===== config.mk =====
export PLATFORM = asap7
export DESIGN_NAME = instr_sequencer
export DESIGN_NICKNAME = d
export VERILOG_FILES = /design/src/rtl/instr_sequencer.sv
export SDC_FILE = /design/constraint.sdc
export NUM_CORES = 1
export LEC_CHECK = 0
export ABC_AREA = 1
export CORE_MARGIN = 1
export CORE_UTILIZATION = 50
export CORNER = BC
export CTS_BUF_LIST = BUFx4_ASAP7_75t_R
export DETAILED_ROUTE_END_ITERATION = 8
export DONT_BUFFER_PORTS = 1
export GPL_TIMING_DRIVEN = 0
export PLACE_DENSITY = 0.79
export REMOVE_ABC_BUFFERS = 1
export SYNTH_ARGS = -nofsm -noshare
export SYNTH_HDL_FRONTEND = slang
export SYNTH_SLANG_ARGS = --single-unit

===== constraint.sdc =====
# times in ps, capacitances in fF
create_clock -name clk -period 320 [get_ports clk]
set_clock_uncertainty 5 [all_clocks]
set_input_delay 16 -clock clk [delete_from_list [all_inputs] [get_ports clk]]
set_output_delay 16 -clock clk [all_outputs]
set_load 5 [all_outputs]

===== src/rtl/instr_sequencer.sv =====
// rtl/instr_sequencer.sv - multicycle fetch/decode/execute controller for the 8-bit datapath
// Optional feature macro SEQ_RETIRE_COUNT_EN adds a saturating retired-instruction counter.
module instr_sequencer #(
  parameter int ADDR_W   = 8,
  parameter int PROG_LEN = 256
) (
  input  logic              clk,
  input  logic              reset,
  input  logic              start,
  output logic              imem_req,
  output logic [ADDR_W-1:0] imem_addr,
  input  logic [7:0]        imem_rdata,
  input  logic              imem_ack,
  output logic              reg_write,
  output logic [2:0]        alu_op,
  output logic [1:0]        dest_src,
  output logic [1:0]        rd_sel,
  output logic [1:0]        rs_sel,
  output logic [7:0]        imm,
  output logic              out_valid,
  input  logic              out_ready,
  output logic              busy,
  output logic              done
`ifdef SEQ_RETIRE_COUNT_EN
  ,
  output logic [15:0]       retired_cnt
`endif
);

  // Truncation makes PROG_LEN == 2**ADDR_W compare against a wrapped PC of 0; the
  // compare is only made after at least one increment, so PC has left 0 by then.
  localparam logic [ADDR_W-1:0] END_PC = ADDR_W'(PROG_LEN);

  typedef enum logic [2:0] {
    S_IDLE, S_FETCH, S_DECODE, S_FETCH_IMM, S_WB, S_STORE, S_DONE
  } state_t;

  state_t            state_q, state_d;
  logic [ADDR_W-1:0] pc_q, pc_d;
  logic [7:1]        instr_q, instr_d;
  logic              rw_q, rw_d;
  logic [2:0]        alu_op_q, alu_op_d;
  logic [1:0]        dest_src_q, dest_src_d;
  logic [1:0]        rd_q, rd_d;
  logic [1:0]        rs_q, rs_d;
  logic [7:0]        imm_q, imm_d;
  logic              at_end;

  // {regWrite, alu_op[2:0], dest_src[1:0]}
  function automatic logic [5:0] decode_op(input logic [2:0] op);
    case (op)
      3'b000:  decode_op = {1'b1, 3'b000, 2'b00};
      3'b001:  decode_op = {1'b1, 3'b000, 2'b01};
      3'b010:  decode_op = {1'b1, 3'b001, 2'b10};
      3'b011:  decode_op = {1'b1, 3'b101, 2'b10};
      3'b100:  decode_op = {1'b1, 3'b010, 2'b10};
      3'b101:  decode_op = {1'b1, 3'b011, 2'b10};
      3'b110:  decode_op = {1'b1, 3'b100, 2'b10};
      default: decode_op = {1'b0, 3'b000, 2'b01};
    endcase
  endfunction

  assign at_end = (pc_q == END_PC);

  always_ff @(posedge clk) begin
    if (reset) begin
      state_q    <= S_IDLE;
      pc_q       <= '0;
      instr_q    <= '0;
      rw_q       <= 1'b0;
      alu_op_q   <= '0;
      dest_src_q <= '0;
      rd_q       <= '0;
      rs_q       <= '0;
      imm_q      <= '0;
    end else begin
      state_q    <= state_d;
      pc_q       <= pc_d;
      instr_q    <= instr_d;
      rw_q       <= rw_d;
      alu_op_q   <= alu_op_d;
      dest_src_q <= dest_src_d;
      rd_q       <= rd_d;
      rs_q       <= rs_d;
      imm_q      <= imm_d;
    end
  end

  always_comb begin
    state_d    = state_q;
    pc_d       = pc_q;
    instr_d    = instr_q;
    rw_d       = rw_q;
    alu_op_d   = alu_op_q;
    dest_src_d = dest_src_q;
    rd_d       = rd_q;
    rs_d       = rs_q;
    imm_d      = imm_q;
    case (state_q)
      S_IDLE, S_DONE: begin
        if (start) begin
          state_d = S_FETCH;
          pc_d    = '0;
        end
      end
      S_FETCH: begin
        if (imem_ack) begin
          instr_d = imem_rdata[7:1];
          pc_d    = pc_q + ADDR_W'(1);
          state_d = S_DECODE;
        end
      end
      S_DECODE: begin
        {rw_d, alu_op_d, dest_src_d} = decode_op(instr_q[7:5]);
        rd_d  = instr_q[4:3];
        rs_d  = instr_q[2:1];
        imm_d = 8'h00;
        // A load whose opcode is the last program byte has no immediate to fetch.
        if (instr_q[7:5] == 3'b000)      state_d = at_end ? S_WB : S_FETCH_IMM;
        else if (instr_q[7:5] == 3'b111) state_d = S_STORE;
        else                             state_d = S_WB;
      end
      S_FETCH_IMM: begin
        if (imem_ack) begin
          imm_d   = imem_rdata;
          pc_d    = pc_q + ADDR_W'(1);
          state_d = S_WB;
        end
      end
      S_WB: begin
        state_d = at_end ? S_DONE : S_FETCH;
      end
      S_STORE: begin
        if (out_ready) state_d = at_end ? S_DONE : S_FETCH;
      end
      default: state_d = S_IDLE;
    endcase
  end

  assign imem_req  = (state_q == S_FETCH) || (state_q == S_FETCH_IMM);
  assign imem_addr = pc_q;
  assign reg_write = (state_q == S_WB) && rw_q;
  assign out_valid = (state_q == S_STORE);
  assign busy      = (state_q != S_IDLE) && (state_q != S_DONE);
  assign done      = (state_q == S_DONE);
  assign alu_op    = alu_op_q;
  assign dest_src  = dest_src_q;
  assign rd_sel    = rd_q;
  assign rs_sel    = rs_q;
  assign imm       = imm_q;

`ifdef SEQ_RETIRE_COUNT_EN
  logic [15:0] retired_q;
  logic        retire;

  assign retire = (state_q == S_WB) || ((state_q == S_STORE) && out_ready);

  always_ff @(posedge clk) begin
    if (reset) begin
      retired_q <= '0;
    end else if (!busy && start) begin
      retired_q <= '0;
    end else if (retire && (retired_q != 16'hFFFF)) begin
      retired_q <= retired_q + 16'd1;
    end
  end

  assign retired_cnt = retired_q;
`endif

endmodule


* Yosys cells after proc, flatten, opt, wreduce, memory -nomap -nowiden
Cells that the tools add are included. Widths: inputs -> output; s select.
Word-level totals: word-level logic and storage cells 59, output and inout bits 30, bits of input ports 13, bits in registers 36
Operators by class: reductions and logical operators 15, equality and inequality tests 19, $add $sub $neg 1, mux-type cells 15
Operator list (count):
- $pmux 6 s7 | 1
- $pmux 8 s2 | 2
- $mux 8 | 3
- $eq 3x3->1 const B | 7
- $mux 3 | 7
- $pmux 3 s6 | 1
- $eq 3x2->1 const B | 4
- $add 8x1->8 const B | 1
- $logic_not 8->1 | 1
- $eq 3x1->1 const B | 2
- $logic_not 3->1 | 2
- $ne 2x2->1 const B | 3
- $ne 2x1->1 const B | 2
- $reduce_and 2->1 | 2
- $reduce_and 4->1 | 1
- $reduce_bool 2->1 | 2
- $reduce_or 2->1 | 2
- $ne 3x3->1 const B | 1
- $reduce_and 3->1 | 1
- $reduce_bool 3->1 | 1
- $logic_and 1x1->1 | 2
- $logic_or 1x1->1 | 1
- $mux 1 | 1

* Depth between registers and ports, before layout
Gate-level depths: netlist of the first run.
depth in word-level cells 4, gate-level depth with buffers 9, gate-level depth less buffers 9

* Least setup slack after synthesis of the first run
OpenSTA, ideal clock, no wires.
path kind register to register, start register state_q[2], end register pc_q[1], in the netlist imem_addr[1], cell stages (with the launch flop) 9, path slack 124.9 ps, clock period less this slack 195.1 ps, library setup time 14.1 ps, arrival time 176.1 ps, required time 300.9 ps, path buffers 0, cell sequence DFFHQNx1 > INVx6 > NOR2x1 > INVx1 > NAND2x2 > NAND2x2 > INVx6 > NAND2x1 > AOI21x1
Between the ends: longest elaborated chain between the ends 4, elaborated cells between the ends (all ways) 11, classes of those cells 5 x eq/ne; 1 x mux; 5 x reduce/logical
Ends and longest elaborated chain:
- start, declared | RTL line 38 | state_t state_q, state_d;
- start signal, assigned | RTL line 77 | state_q <= state_d;
- $eq 3x1->1, or another cell as far along | RTL line 99 | case (state_q)
- $reduce_or 2->1 (on tied branches)
- $ne 2x1->1 (no line), or another cell as far along
- $reduce_and 3->1 (no line)
- end signal, assigned | RTL line 78 | pc_q <= pc_d;
- end, declared | RTL line 39 | logic [ADDR_W-1:0] pc_q, pc_d;
Parallel ways exist; a longest one is shown, timed or not. A chain may end at the register's enable or synchronous reset.

* Worst setup path after layout of the first run
start register state_q[2], end register state_q[0]
Between the ends: longest elaborated chain between the ends 4, elaborated cells between the ends (all ways) 14, classes of those cells 10 x eq/ne; 1 x mux; 3 x reduce/logical
Ends and longest elaborated chain (RTL line):
- $eq 3x3->1 / $logic_not 3->1 (equally long branches) | 99
- $reduce_or 2->1 | 99
- $ne 2x2->1 (no line)
- $reduce_and 4->1 (no line)
Parallel ways exist; a longest one is shown, timed or not.

==> flow_summary.yaml, run 1 <==
global_route:
  grt.total_usage_pct: 6.89
  grt_max_degree: 27
  grt_pass1_vias: 1850
  grt_pass1_wl_um: 838
  gr-total-overflow: 0
synthesis:
  synth_most_common_cell: "INVx1"
  syn_inst: 257
  ys_warn_count: 1
  ys_seq_elements: 36
  yosysSeqAreaShare_pct: 35.0
  avgSynthCellArea_um2: 0.117
  yosys-top-cells-area: "DFFHQNx1 35%, NAND2x1 9.3%, NOR2x1 7.9%"
  ys_top_cells_by_count: "46 x INVx1, 36 x DFFHQNx1, 32 x NAND2x1, 27 x NOR2x1, 17 x AOI21x1"
  async_reset_ff_share_pct: 0
  syn-cell-area_um2: 30.0
  synth_ff_type: "DFFHQNx1"
  synth_top_area_share_pct: 35.0
  yosysUniqueCellTypes: 25
  synth_top_area_cell: "DFFHQNx1"
floorplan:
  die_area_um2: 94.9
  die_h_um: 9.74
  core_area_um2: 58.0
  row_count: 28
  start_util_pct: 51.7
  die_x_um: 9.74
  io-pin-count: 43
placed_design:
  place_area_um2: 30.9
  portBuffers: 0
  post-dp-hpwl_um: 369
  routabilityCongestion: 0.499
detailed_routing:
  via_count: 1987
  vias_per_cell: 5.90
  drc_errors: 0
  antenna_left: 0
  wl_um: 514
  firstDrtPassIters: 3
  drt_iter0_drc: 35
  wl_per_cell_um: 1.53
power:
  ir_worst_vdd_uv: 4510
  power_density_nw_per_um2: 20600
  power_leakage_nw: 20.2
  power_mw: 0.689
cts:
  clockBufferDepth: 2
  clkLatencyLatePin_ps: 42
  cts.sinks: 36
  cts-root-buf: "BUFx4"
  cts_tree: "built"
  clk_pin_slew_ps: 17
  cts_inserted_buffers: 5
  cts.htree.levels: 2
final_layout:
  layout-drive-gt1-share_pct: 28.8
  areaGrowthSynthToFinish_pct: 11.5
  final_area_um2: 33.4
  nFillCells: 287
  nets: 293
  antennaDiodeCount: 0
  multi_input_area_um2: 16.2
  regArea_um2: 10.5
sta:
  finalCritPeriodShare_pct: 76.1
  fin_crit_ps: 243
  rsz0062_at_grt: "no"
  timing_hold_violations_final: 0
  setup-violations-final: 0
  holdWs_ps: 0.276
  max_freq_mhz: 4110
  setup_tns_ps: 0
  maxSlewViolCount: 0
  worstMarginPinSlew_ps: 139
  slew_headroom_pct: 56.6
run:
  maxCapViolCount: 0
worst_setup_path:
  cp-startpoint: "state_q[2]$_SDFFE_PP0P_"
  critPathLaunchType: "register"
  cp-endpoint: "state_q[0]$_SDFFE_PP0P_"
  timing.rr.start: "state_q[2]$_SDFFE_PP0P_"
  criticalPathCategory: "reg2reg"
  regToRegSetupSlack_ps: 77
  endpoint_kind: "register"
  ff2ff_path_depth: 9
  cp_max_fo: 13
  reg2reg_to: "state_q[0]$_SDFFE_PP0P_"
  critPathRequiredTime_ps: 356
  crit_arrival_ps: 279
worst_hold_path:
  hold_path.class: "in2reg"
status:
  status: "finished, final reports clean"
==> report_power, final <==
group / switching, mW / internal [mW]
combinational: 0.225 / 0.105
sequential: 0.0282 / 0.224
clock: 0.0589 / 0.0474
total: 0.312 / 0.376
==> layout by cell type, fill, tap and decap left out <==
master,n
INVx1,46
AOI21x1,17
INVx3,1
INVx4,1
OA21x2,15
XOR2x2,1
OR4x1,1
OAI21x1,11
OA211x2,5
INVx2,5
INVx6,2
NOR2x1,27
NAND2x1,32
NAND3x1,1
BUFx2,24
AOI211x1,1
AND3x4,1
NOR2x2,3
AO22x1,8
AO21x1,9
AND2x2,14
NAND2x2,3
DFFHQNx1,36
BUFx4,6
AND3x1,11
==> area by class of cell <==
type	count	share of cell area, %
repair buffers	24	5.23
flip-flops and latches	36	31.4
multi-input cells	160	48.6
clock inverters	2	0.392
inverters	53	7.68
well taps	56	4.88
clock buffers	6	1.83
==> logic make-up after synthesis <==
| family | count (synthesis) | synth area share (%) |
|---|---|---|
| DFF | 36 | 35.0 |
| and+or+nand+nor | 93 | 29.0 |
| buffers and inverters | 61 | 10.8 |
| AOI/OAI and AO/OA | 66 | 24.7 |
| xor gates and xnor gates | 1 | 0.535 |
==> worst max-delay path, cell delays in order (launching register included) <==
cell,delay [ps]
DFFHQNx1,61
INVx6,16
NOR2x2,17
NAND2x1,43
INVx2,31
NAND2x1,22
INVx1,10
NOR2x1,10
AOI21x1,7
BUFx2,15
==> layer usage <==
| metal | vias to the layer above | wire [um] | part of all wire, % | track usage, % |
|---|---|---|---|---|
| M3 | 97 | 231 | 45 | 12.6 |
| M6 | 0 | 0 | 0 | 0 |
| M7 | - | 0 | 0 | 0 |
| M4 | 30 | 45 | 8.8 | 3.33 |
| M1 | 850 | - | - | - |
| M5 | 0 | 28 | 5.4 | 2.90 |
| M2 | 1010 | 208 | 40 | 15.0 |
==> worst min-delay path by stage <==
stage	from	to	cells past startpoint
after global routing	reset	imem_addr[2]$_SDFFE_PP0P_	3
after CTS	reset	imem_addr[2]$_SDFFE_PP0P_	3
final	reset	imem_addr[2]$_SDFFE_PP0P_	3
after floorplan	reset	dest_src[0]$_SDFFE_PP0P_	1
after global placement	reset	imem_addr[3]$_SDFFE_PP0P_	1
after detailed placement	reset	imem_addr[3]$_SDFFE_PP0P_	1
==> metrics by stage <==
stage | setup WS, ps | utilization [%] | instances
CTS | 78.6 | 57.7 | 337
floorplan | 106 | - | 249
global route | 69.4 | 57.7 | 337
global placement | 86.3 | 53.4 | 305
finish | 76.5 | 57.7 | 337
detailed placement | 86.3 | 53.4 | 305
==> timing repair <==
action,4_1_cts,5_1_grt
hold endpoints to repair,29,0
gates resized for setup,0,0
hold buffers,24,0
setup buffers,0,0
==> state kept, by name, summed over array words and instances, names as in the netlist <==
register,flops
dest_src,2
rd_sel,2
imem_addr,8
state_q,3
rs_sel,2
instr_q,7
rw_q,1
imm,8
alu_op,3
Note: power is estimated with default switching activity, not from simulation.
==> run 2, diff against run 1 <==
Settings changed: PLACE_DENSITY 0.79 to 0.81.
Clock period 320 ps to 220 ps, I/O delays scaled along.
==> run 2 against run 1 <==
Sequential share of layout area shrank 0.55 points; sequential cell count is the same; power grew 47%; design area grew 1.9%; non-clock buffer count grew 8; sequential power grew 46%; cell count grew 2.4%; largest cell class unchanged; largest power group unchanged.
==> flow_summary.yaml, run 2 (same netlist as run 1, synthesis figures left out) <==
status:
  status: "finished, final reports clean"
run:
  maxCapViolCount: 0
final_layout:
  areaGrowthSynthToFinish_pct: 13.7
  stdcell_count: 345
  final_common_cell: "INVx1"
  layout-drive-gt1-share_pct: 31.5
  antennaDiodeCount: 0
  nets: 301
  final_area_um2: 34.1
  layout_common_cells: "46 x INVx1, 35 x DFFHQNx1, 32 x BUFx2"
global_route:
  grt_pass1_wl_um: 899
  gr-total-overflow: 0
  grt.total_usage_pct: 7.30
  grt_max_degree: 27
  grt_pass1_vias: 1982
floorplan:
  row_count: 28
  die_area_um2: 94.9
  die_h_um: 9.74
  core_area_um2: 58.0
  die_x_um: 9.74
  start_util_pct: 51.7
  io-pin-count: 43
sta:
  fin_crit_ps: 210
  max_freq_mhz: 4750
  timing_hold_violations_final: 0
  finalCritPeriodShare_pct: 95.6
  setup-violations-final: 0
  maxSlewViolCount: 0
  slew_headroom_pct: 57.4
  worstMarginPinSlew_ps: 136
  fin_ws_ps: 9.58
  rsz0062_at_grt: "no"
worst_setup_path:
  path_cells: "INVx2 > OAI21x1 > NOR2x2 > AOI21x1 > NAND2x2 > INVx6 > NAND2x1 > AOI21x1"
  path_buf_inv: 2
  endpoint_kind: "register"
  crit_top_cell: "AOI21x1"
  max_stage_delay_ps: 60
  crit_arrival_ps: 237
  critPathRequiredTime_ps: 247
  cp_max_fo: 9
  critPathLaunchType: "register"
  cp_top_family: "flip-flops"
  criticalPathCategory: "reg2reg"
  slowest_stage: "DFFHQNx1"
placed_design:
  place_area_um2: 30.9
  routabilityCongestion: 0.498
  dp.cells: 305
  portBuffers: 0
  post-dp-hpwl_um: 376
  place_ws_ps: -14.2
cts:
  cts-root-buf: "BUFx4"
  clk_pin_slew_ps: 18
  clkLatencyLatePin_ps: 41
  post-cts-setup-buffers: 0
  cts_inserted_buffers: 5
  cts.htree.levels: 2
  cts_tree: "built"
  cts.sinks: 36
  clockBufferDepth: 2
power:
  switching_share_pct: 46.1
  power_frac_seq_pct: 36.6
  power_leakage_nw: 20.7
  pwr-share-comb_pct: 48.3
  power_frac_clock_pct: 15.1
  switching_power_mw: 0.466
  p_int_mw: 0.543
  ir_worst_vdd_uv: 6830
  power_density_nw_per_um2: 29600
detailed_routing:
  wl_um: 538
  firstDrtPassIters: 4
  drt_iter0_drc: 41
  wl_per_cell_um: 1.56
  via_count: 2038
  vias_per_cell: 5.91
  antenna_left: 0
  drc_errors: 0
worst_hold_path:
  hold_path.class: "in2reg"
## run 2: cell types whose count changed in the layout (fill, tap and decap cells not counted), sizes merged
cell / delta
BUF: +7
INV: +1
## run 2: tightest hold or removal path: cells and delay by family
kind                   cells  cell delay, ps
and+or+nand+nor            2              20
buffers and inverters      1              12
AOI/OAI and AO/OA          2              17
## run 2: per-stage QoR
stage          utilization, %  setup TNS, ps  power (mW)  hold slack [ps]
4_1_cts                  58.8              0        1.01             1.74
2_1_floorplan               -              0       0.801            0.734
6_report                 58.8              0        1.01             2.02
3_5_place_dp             53.4          -42.4       0.843             1.99
5_1_grt                  58.8              0        1.04             1.47
3_3_place_gp             53.4          -36.6       0.838             1.77
## run 2: final timing paths
kind                        startpoint                         to  slack [ps]  depth (start not counted)
max            state_q[1]$_SDFFE_PP0P_  imem_addr[2]$_SDFFE_PP0P_          10                          8
min                              start  imem_addr[7]$_SDFFE_PP0P_           2                          5
max reg2reg    state_q[1]$_SDFFE_PP0P_  imem_addr[2]$_SDFFE_PP0P_          10                          8
min reg2reg  imem_addr[7]$_SDFFE_PP0P_  imem_addr[7]$_SDFFE_PP0P_          35                          1
## run 2: what timing repair did
item                                   CTS  global route
resized for setup                        1             1
pin swaps                                0             0
hold buffers                            32             0
setup endpoints to repair                3             5
endpoints found under the hold margin   29             0
## run 2: power by group through the flow
| stage | clock [mW] | sequential, mW | combinational (mW) |
|---|---|---|---|
| after floorplan | 0 | 0.373 | 0.428 |
| after global placement | 0 | 0.377 | 0.462 |
| after detailed placement | 0 | 0.377 | 0.465 |
| after CTS | 0.154 | 0.368 | 0.490 |
| after global routing | 0.161 | 0.372 | 0.510 |
| final | 0.152 | 0.369 | 0.488 |
## run 2: routing by layer
metal | vias up | routed length, um | share of wire (%) | GRT usage [%]
M6 | 0 | 0 | 0 | 0
M3 | 101 | 260 | 48 | 14.4
M7 | - | 0 | 0 | 0
M5 | 0 | 24 | 4.5 | 2.42
M2 | 1039 | 207 | 38 | 15.9
M4 | 32 | 45 | 8.4 | 2.78
M1 | 866 | - | - | -
## run 2: area by class of cell
class	instances	area, um^2
fillers	293	23.9
multi-input cells	160	16.3
flip-flops and latches	36	10.5
inverters	53	2.57
repair buffers	32	2.33
well taps	56	1.63
clock buffers	5	0.510
clock inverters	3	0.219
==> run 3, diff against run 2 <==
Settings changed: ABC_AREA 1 to 0, RECOVER_POWER set to 25.
==> run 3 against run 2 <==
Power fell by 4.5%; sequential cell count did not move; design area fell by 8.1%; clock-buffer cell count rose by 1; maximum frequency rose by 1.5%; wire length fell by 5.0%; die area fell by 6.7%.
==> flow_summary.yaml, run 3 <==
status:
  status: "finished, final reports clean"
cts:
  cts.sinks: 36
  clk_pin_slew_ps: 18
  cts.htree.levels: 2
  cts_tree: "built"
  clkLatencyLatePin_ps: 42
  clockBufferDepth: 2
  post-cts-setup-buffers: 0
  cts_inserted_buffers: 5
  cts-root-buf: "BUFx4"
worst_setup_path:
  path_cells: "INVx1 > AND3x1 > AND2x2 > AO21x1 > BUFx2 > AND2x2"
  cp_top_family: "simple AND/OR/NAND/NOR gates"
  slowest_stage: "DFFHQNx2"
  path_buf_inv: 2
  cp_max_fo: 11
  criticalPathCategory: "reg2reg"
  critPathLaunchType: "register"
  max_stage_delay_ps: 60
  critPathRequiredTime_ps: 251
  crit_arrival_ps: 238
  worstSetupPathDepth: 6
  endpoint_kind: "register"
  crit_top_cell: "AND2x2"
  ff2ff_path_depth: 6
final_layout:
  final_area_um2: 31.3
  antennaDiodeCount: 0
  layout-drive-gt1-share_pct: 38.3
  nets: 268
  layout_common_cells: "35 x INVx1, 35 x BUFx2, 34 x DFFHQNx1"
  areaGrowthSynthToFinish_pct: 14.1
synthesis:
  synth_ff_type: "DFFHQNx1"
  ys_seq_elements: 36
  avgSynthCellArea_um2: 0.121
  ys_warn_count: 1
  yosys-top-cells-area: "DFFHQNx1 38%, OA211x2 7.2%, AO21x1 7.0%"
  synth_top_area_share_pct: 38.2
  yosysUniqueCellTypes: 30
  yosysSeqAreaShare_pct: 38.2
  synth_top_area_cell: "DFFHQNx1"
  syn_inst: 226
  async_reset_ff_share_pct: 0
  syn-cell-area_um2: 27.5
  ys_top_cells_by_count: "36 x DFFHQNx1, 35 x INVx1, 22 x AO21x1, 17 x NAND2x1, 17 x OA211x2"
  synth_most_common_cell: "DFFHQNx1"
power:
  power_leakage_nw: 19.5
  power_mw: 0.964
  ir_worst_vdd_uv: 7080
  power_density_nw_per_um2: 30800
global_route:
  grt_pass1_vias: 1929
  grt_use_m4_pct: 2.28
  m3_usage_pct: 15.1
  global_route.usage.m2_pct: 16.1
  gr-total-overflow: 0
  grt_max_degree: 29
  grt.total_usage_pct: 7.48
  grt.busiest_layer: "M2"
  grt_pass1_wl_um: 848
sta:
  setup-violations-final: 0
  fin_ws_ps: 12.7
  setup_tns_ps: 0
  fin_crit_ps: 207
  worstMarginPinSlew_ps: 124
  timing_hold_violations_final: 0
  maxSlewViolCount: 0
  rsz0062_at_grt: "no"
  max_freq_mhz: 4820
  finalCritPeriodShare_pct: 94.2
  slew_headroom_pct: 61.3
worst_hold_path:
  min_path_cells: 4
  hold_path.class: "in2reg"
floorplan:
  core_area_um2: 53.5
  row_count: 27
  die_h_um: 9.41
  die_x_um: 9.41
  io-pin-count: 43
  start_util_pct: 51.3
  die_area_um2: 88.5
run:
  maxCapViolCount: 0
placed_design:
  place_area_um2: 27.9
  post-dp-hpwl_um: 337
  place_ws_ps: 2.32
  portBuffers: 0
  routabilityCongestion: 0.508
detailed_routing:
  drc_errors: 0
  wl_per_cell_um: 1.65
  wl_um: 511
  vias_per_cell: 6.55
  via_count: 2032
  drt_iter0_drc: 63
  antenna_left: 0
  firstDrtPassIters: 3
==> run 3: changes by cell type after synthesis, sizes merged, moves of 4 or more <==
cell	previous run	this run
AO22	8	0
BUF	8	13
OA21	15	11
INV	53	37
NAND2	35	17
AOI21	17	6
OR3	0	11
OAI21	11	4
OA211	5	17
NOR2	30	9
AO21	9	22
==> run 3: kinds of logic after synthesis <==
family	share of synthesized area (%)
and+or+nand+nor	23.9
AOI/OAI and AO/OA	25.9
buffers and inverters	10.2
DFF	38.2
xor gates and xnor gates	1.81
==> run 3: final cells by class <==
class / instances / area [um^2]
fill: 284 / 22.2
sequential: 36 / 10.5
timing repair buffer: 35 / 2.55
clock inverter: 2 / 0.146
tap: 54 / 1.57
multi-input combinational: 140 / 14.2
inverter: 37 / 1.69
clock buffer: 6 / 0.612
==> run 3: worst register-to-register path, stage by stage (launching register included) <==
cell and delay (ps):
DFFHQNx2 60, INVx1 26, AND3x1 37, AND2x2 30
AO21x1 17, BUFx2 13, AND2x2 13
==> run 3: final timing paths <==
kind              slack [ps]                     end               startpoint
hold reg to reg           36  alu_op[0]$_SDFFE_PP0P_   alu_op[0]$_SDFFE_PP0P_
setup / recovery          13     imm[0]$_SDFFE_PP0P_  state_q[0]$_SDFFE_PP0P_
setup reg to reg          13     imm[0]$_SDFFE_PP0P_  state_q[0]$_SDFFE_PP0P_
hold / removal             2     imm[3]$_SDFFE_PP0P_            imem_rdata[3]
==> run 3: power breakdown <==
group,internal [mW],switching [mW]
sequential,0.325,0.0562
clock,0.0695,0.0886
combinational,0.187,0.237
==> run 3: timing repair <==
item                                   in CTS  in global routing
endpoints found under the hold margin      26                  1
hold buffers                               34                  1
gates resized for setup                     0                  3
setup endpoints to repair                   0                 10
==> run 3: metrics by stage <==
| stage | utilization [%] | instances | hold WS (ps) |
|---|---|---|---|
| 3_3_place_gp | 52.2 | 267 | 1.60 |
| 4_1_cts | 58.2 | 309 | 0.00692 |
| 3_5_place_dp | 52.2 | 267 | 1.56 |
| 6_report | 58.5 | 310 | 1.58 |
| 5_1_grt | 58.5 | 310 | 1.29 |
| 2_1_floorplan | - | 213 | 0.734 |
==> run 3: layer usage <==
layer / vias to the layer above / wire length, um
M7: - / 0
M4: 37 / 46
M6: 0 / 0
M1: 806 / -
M5: 0 / 29
M3: 106 / 244
M2: 1083 / 191
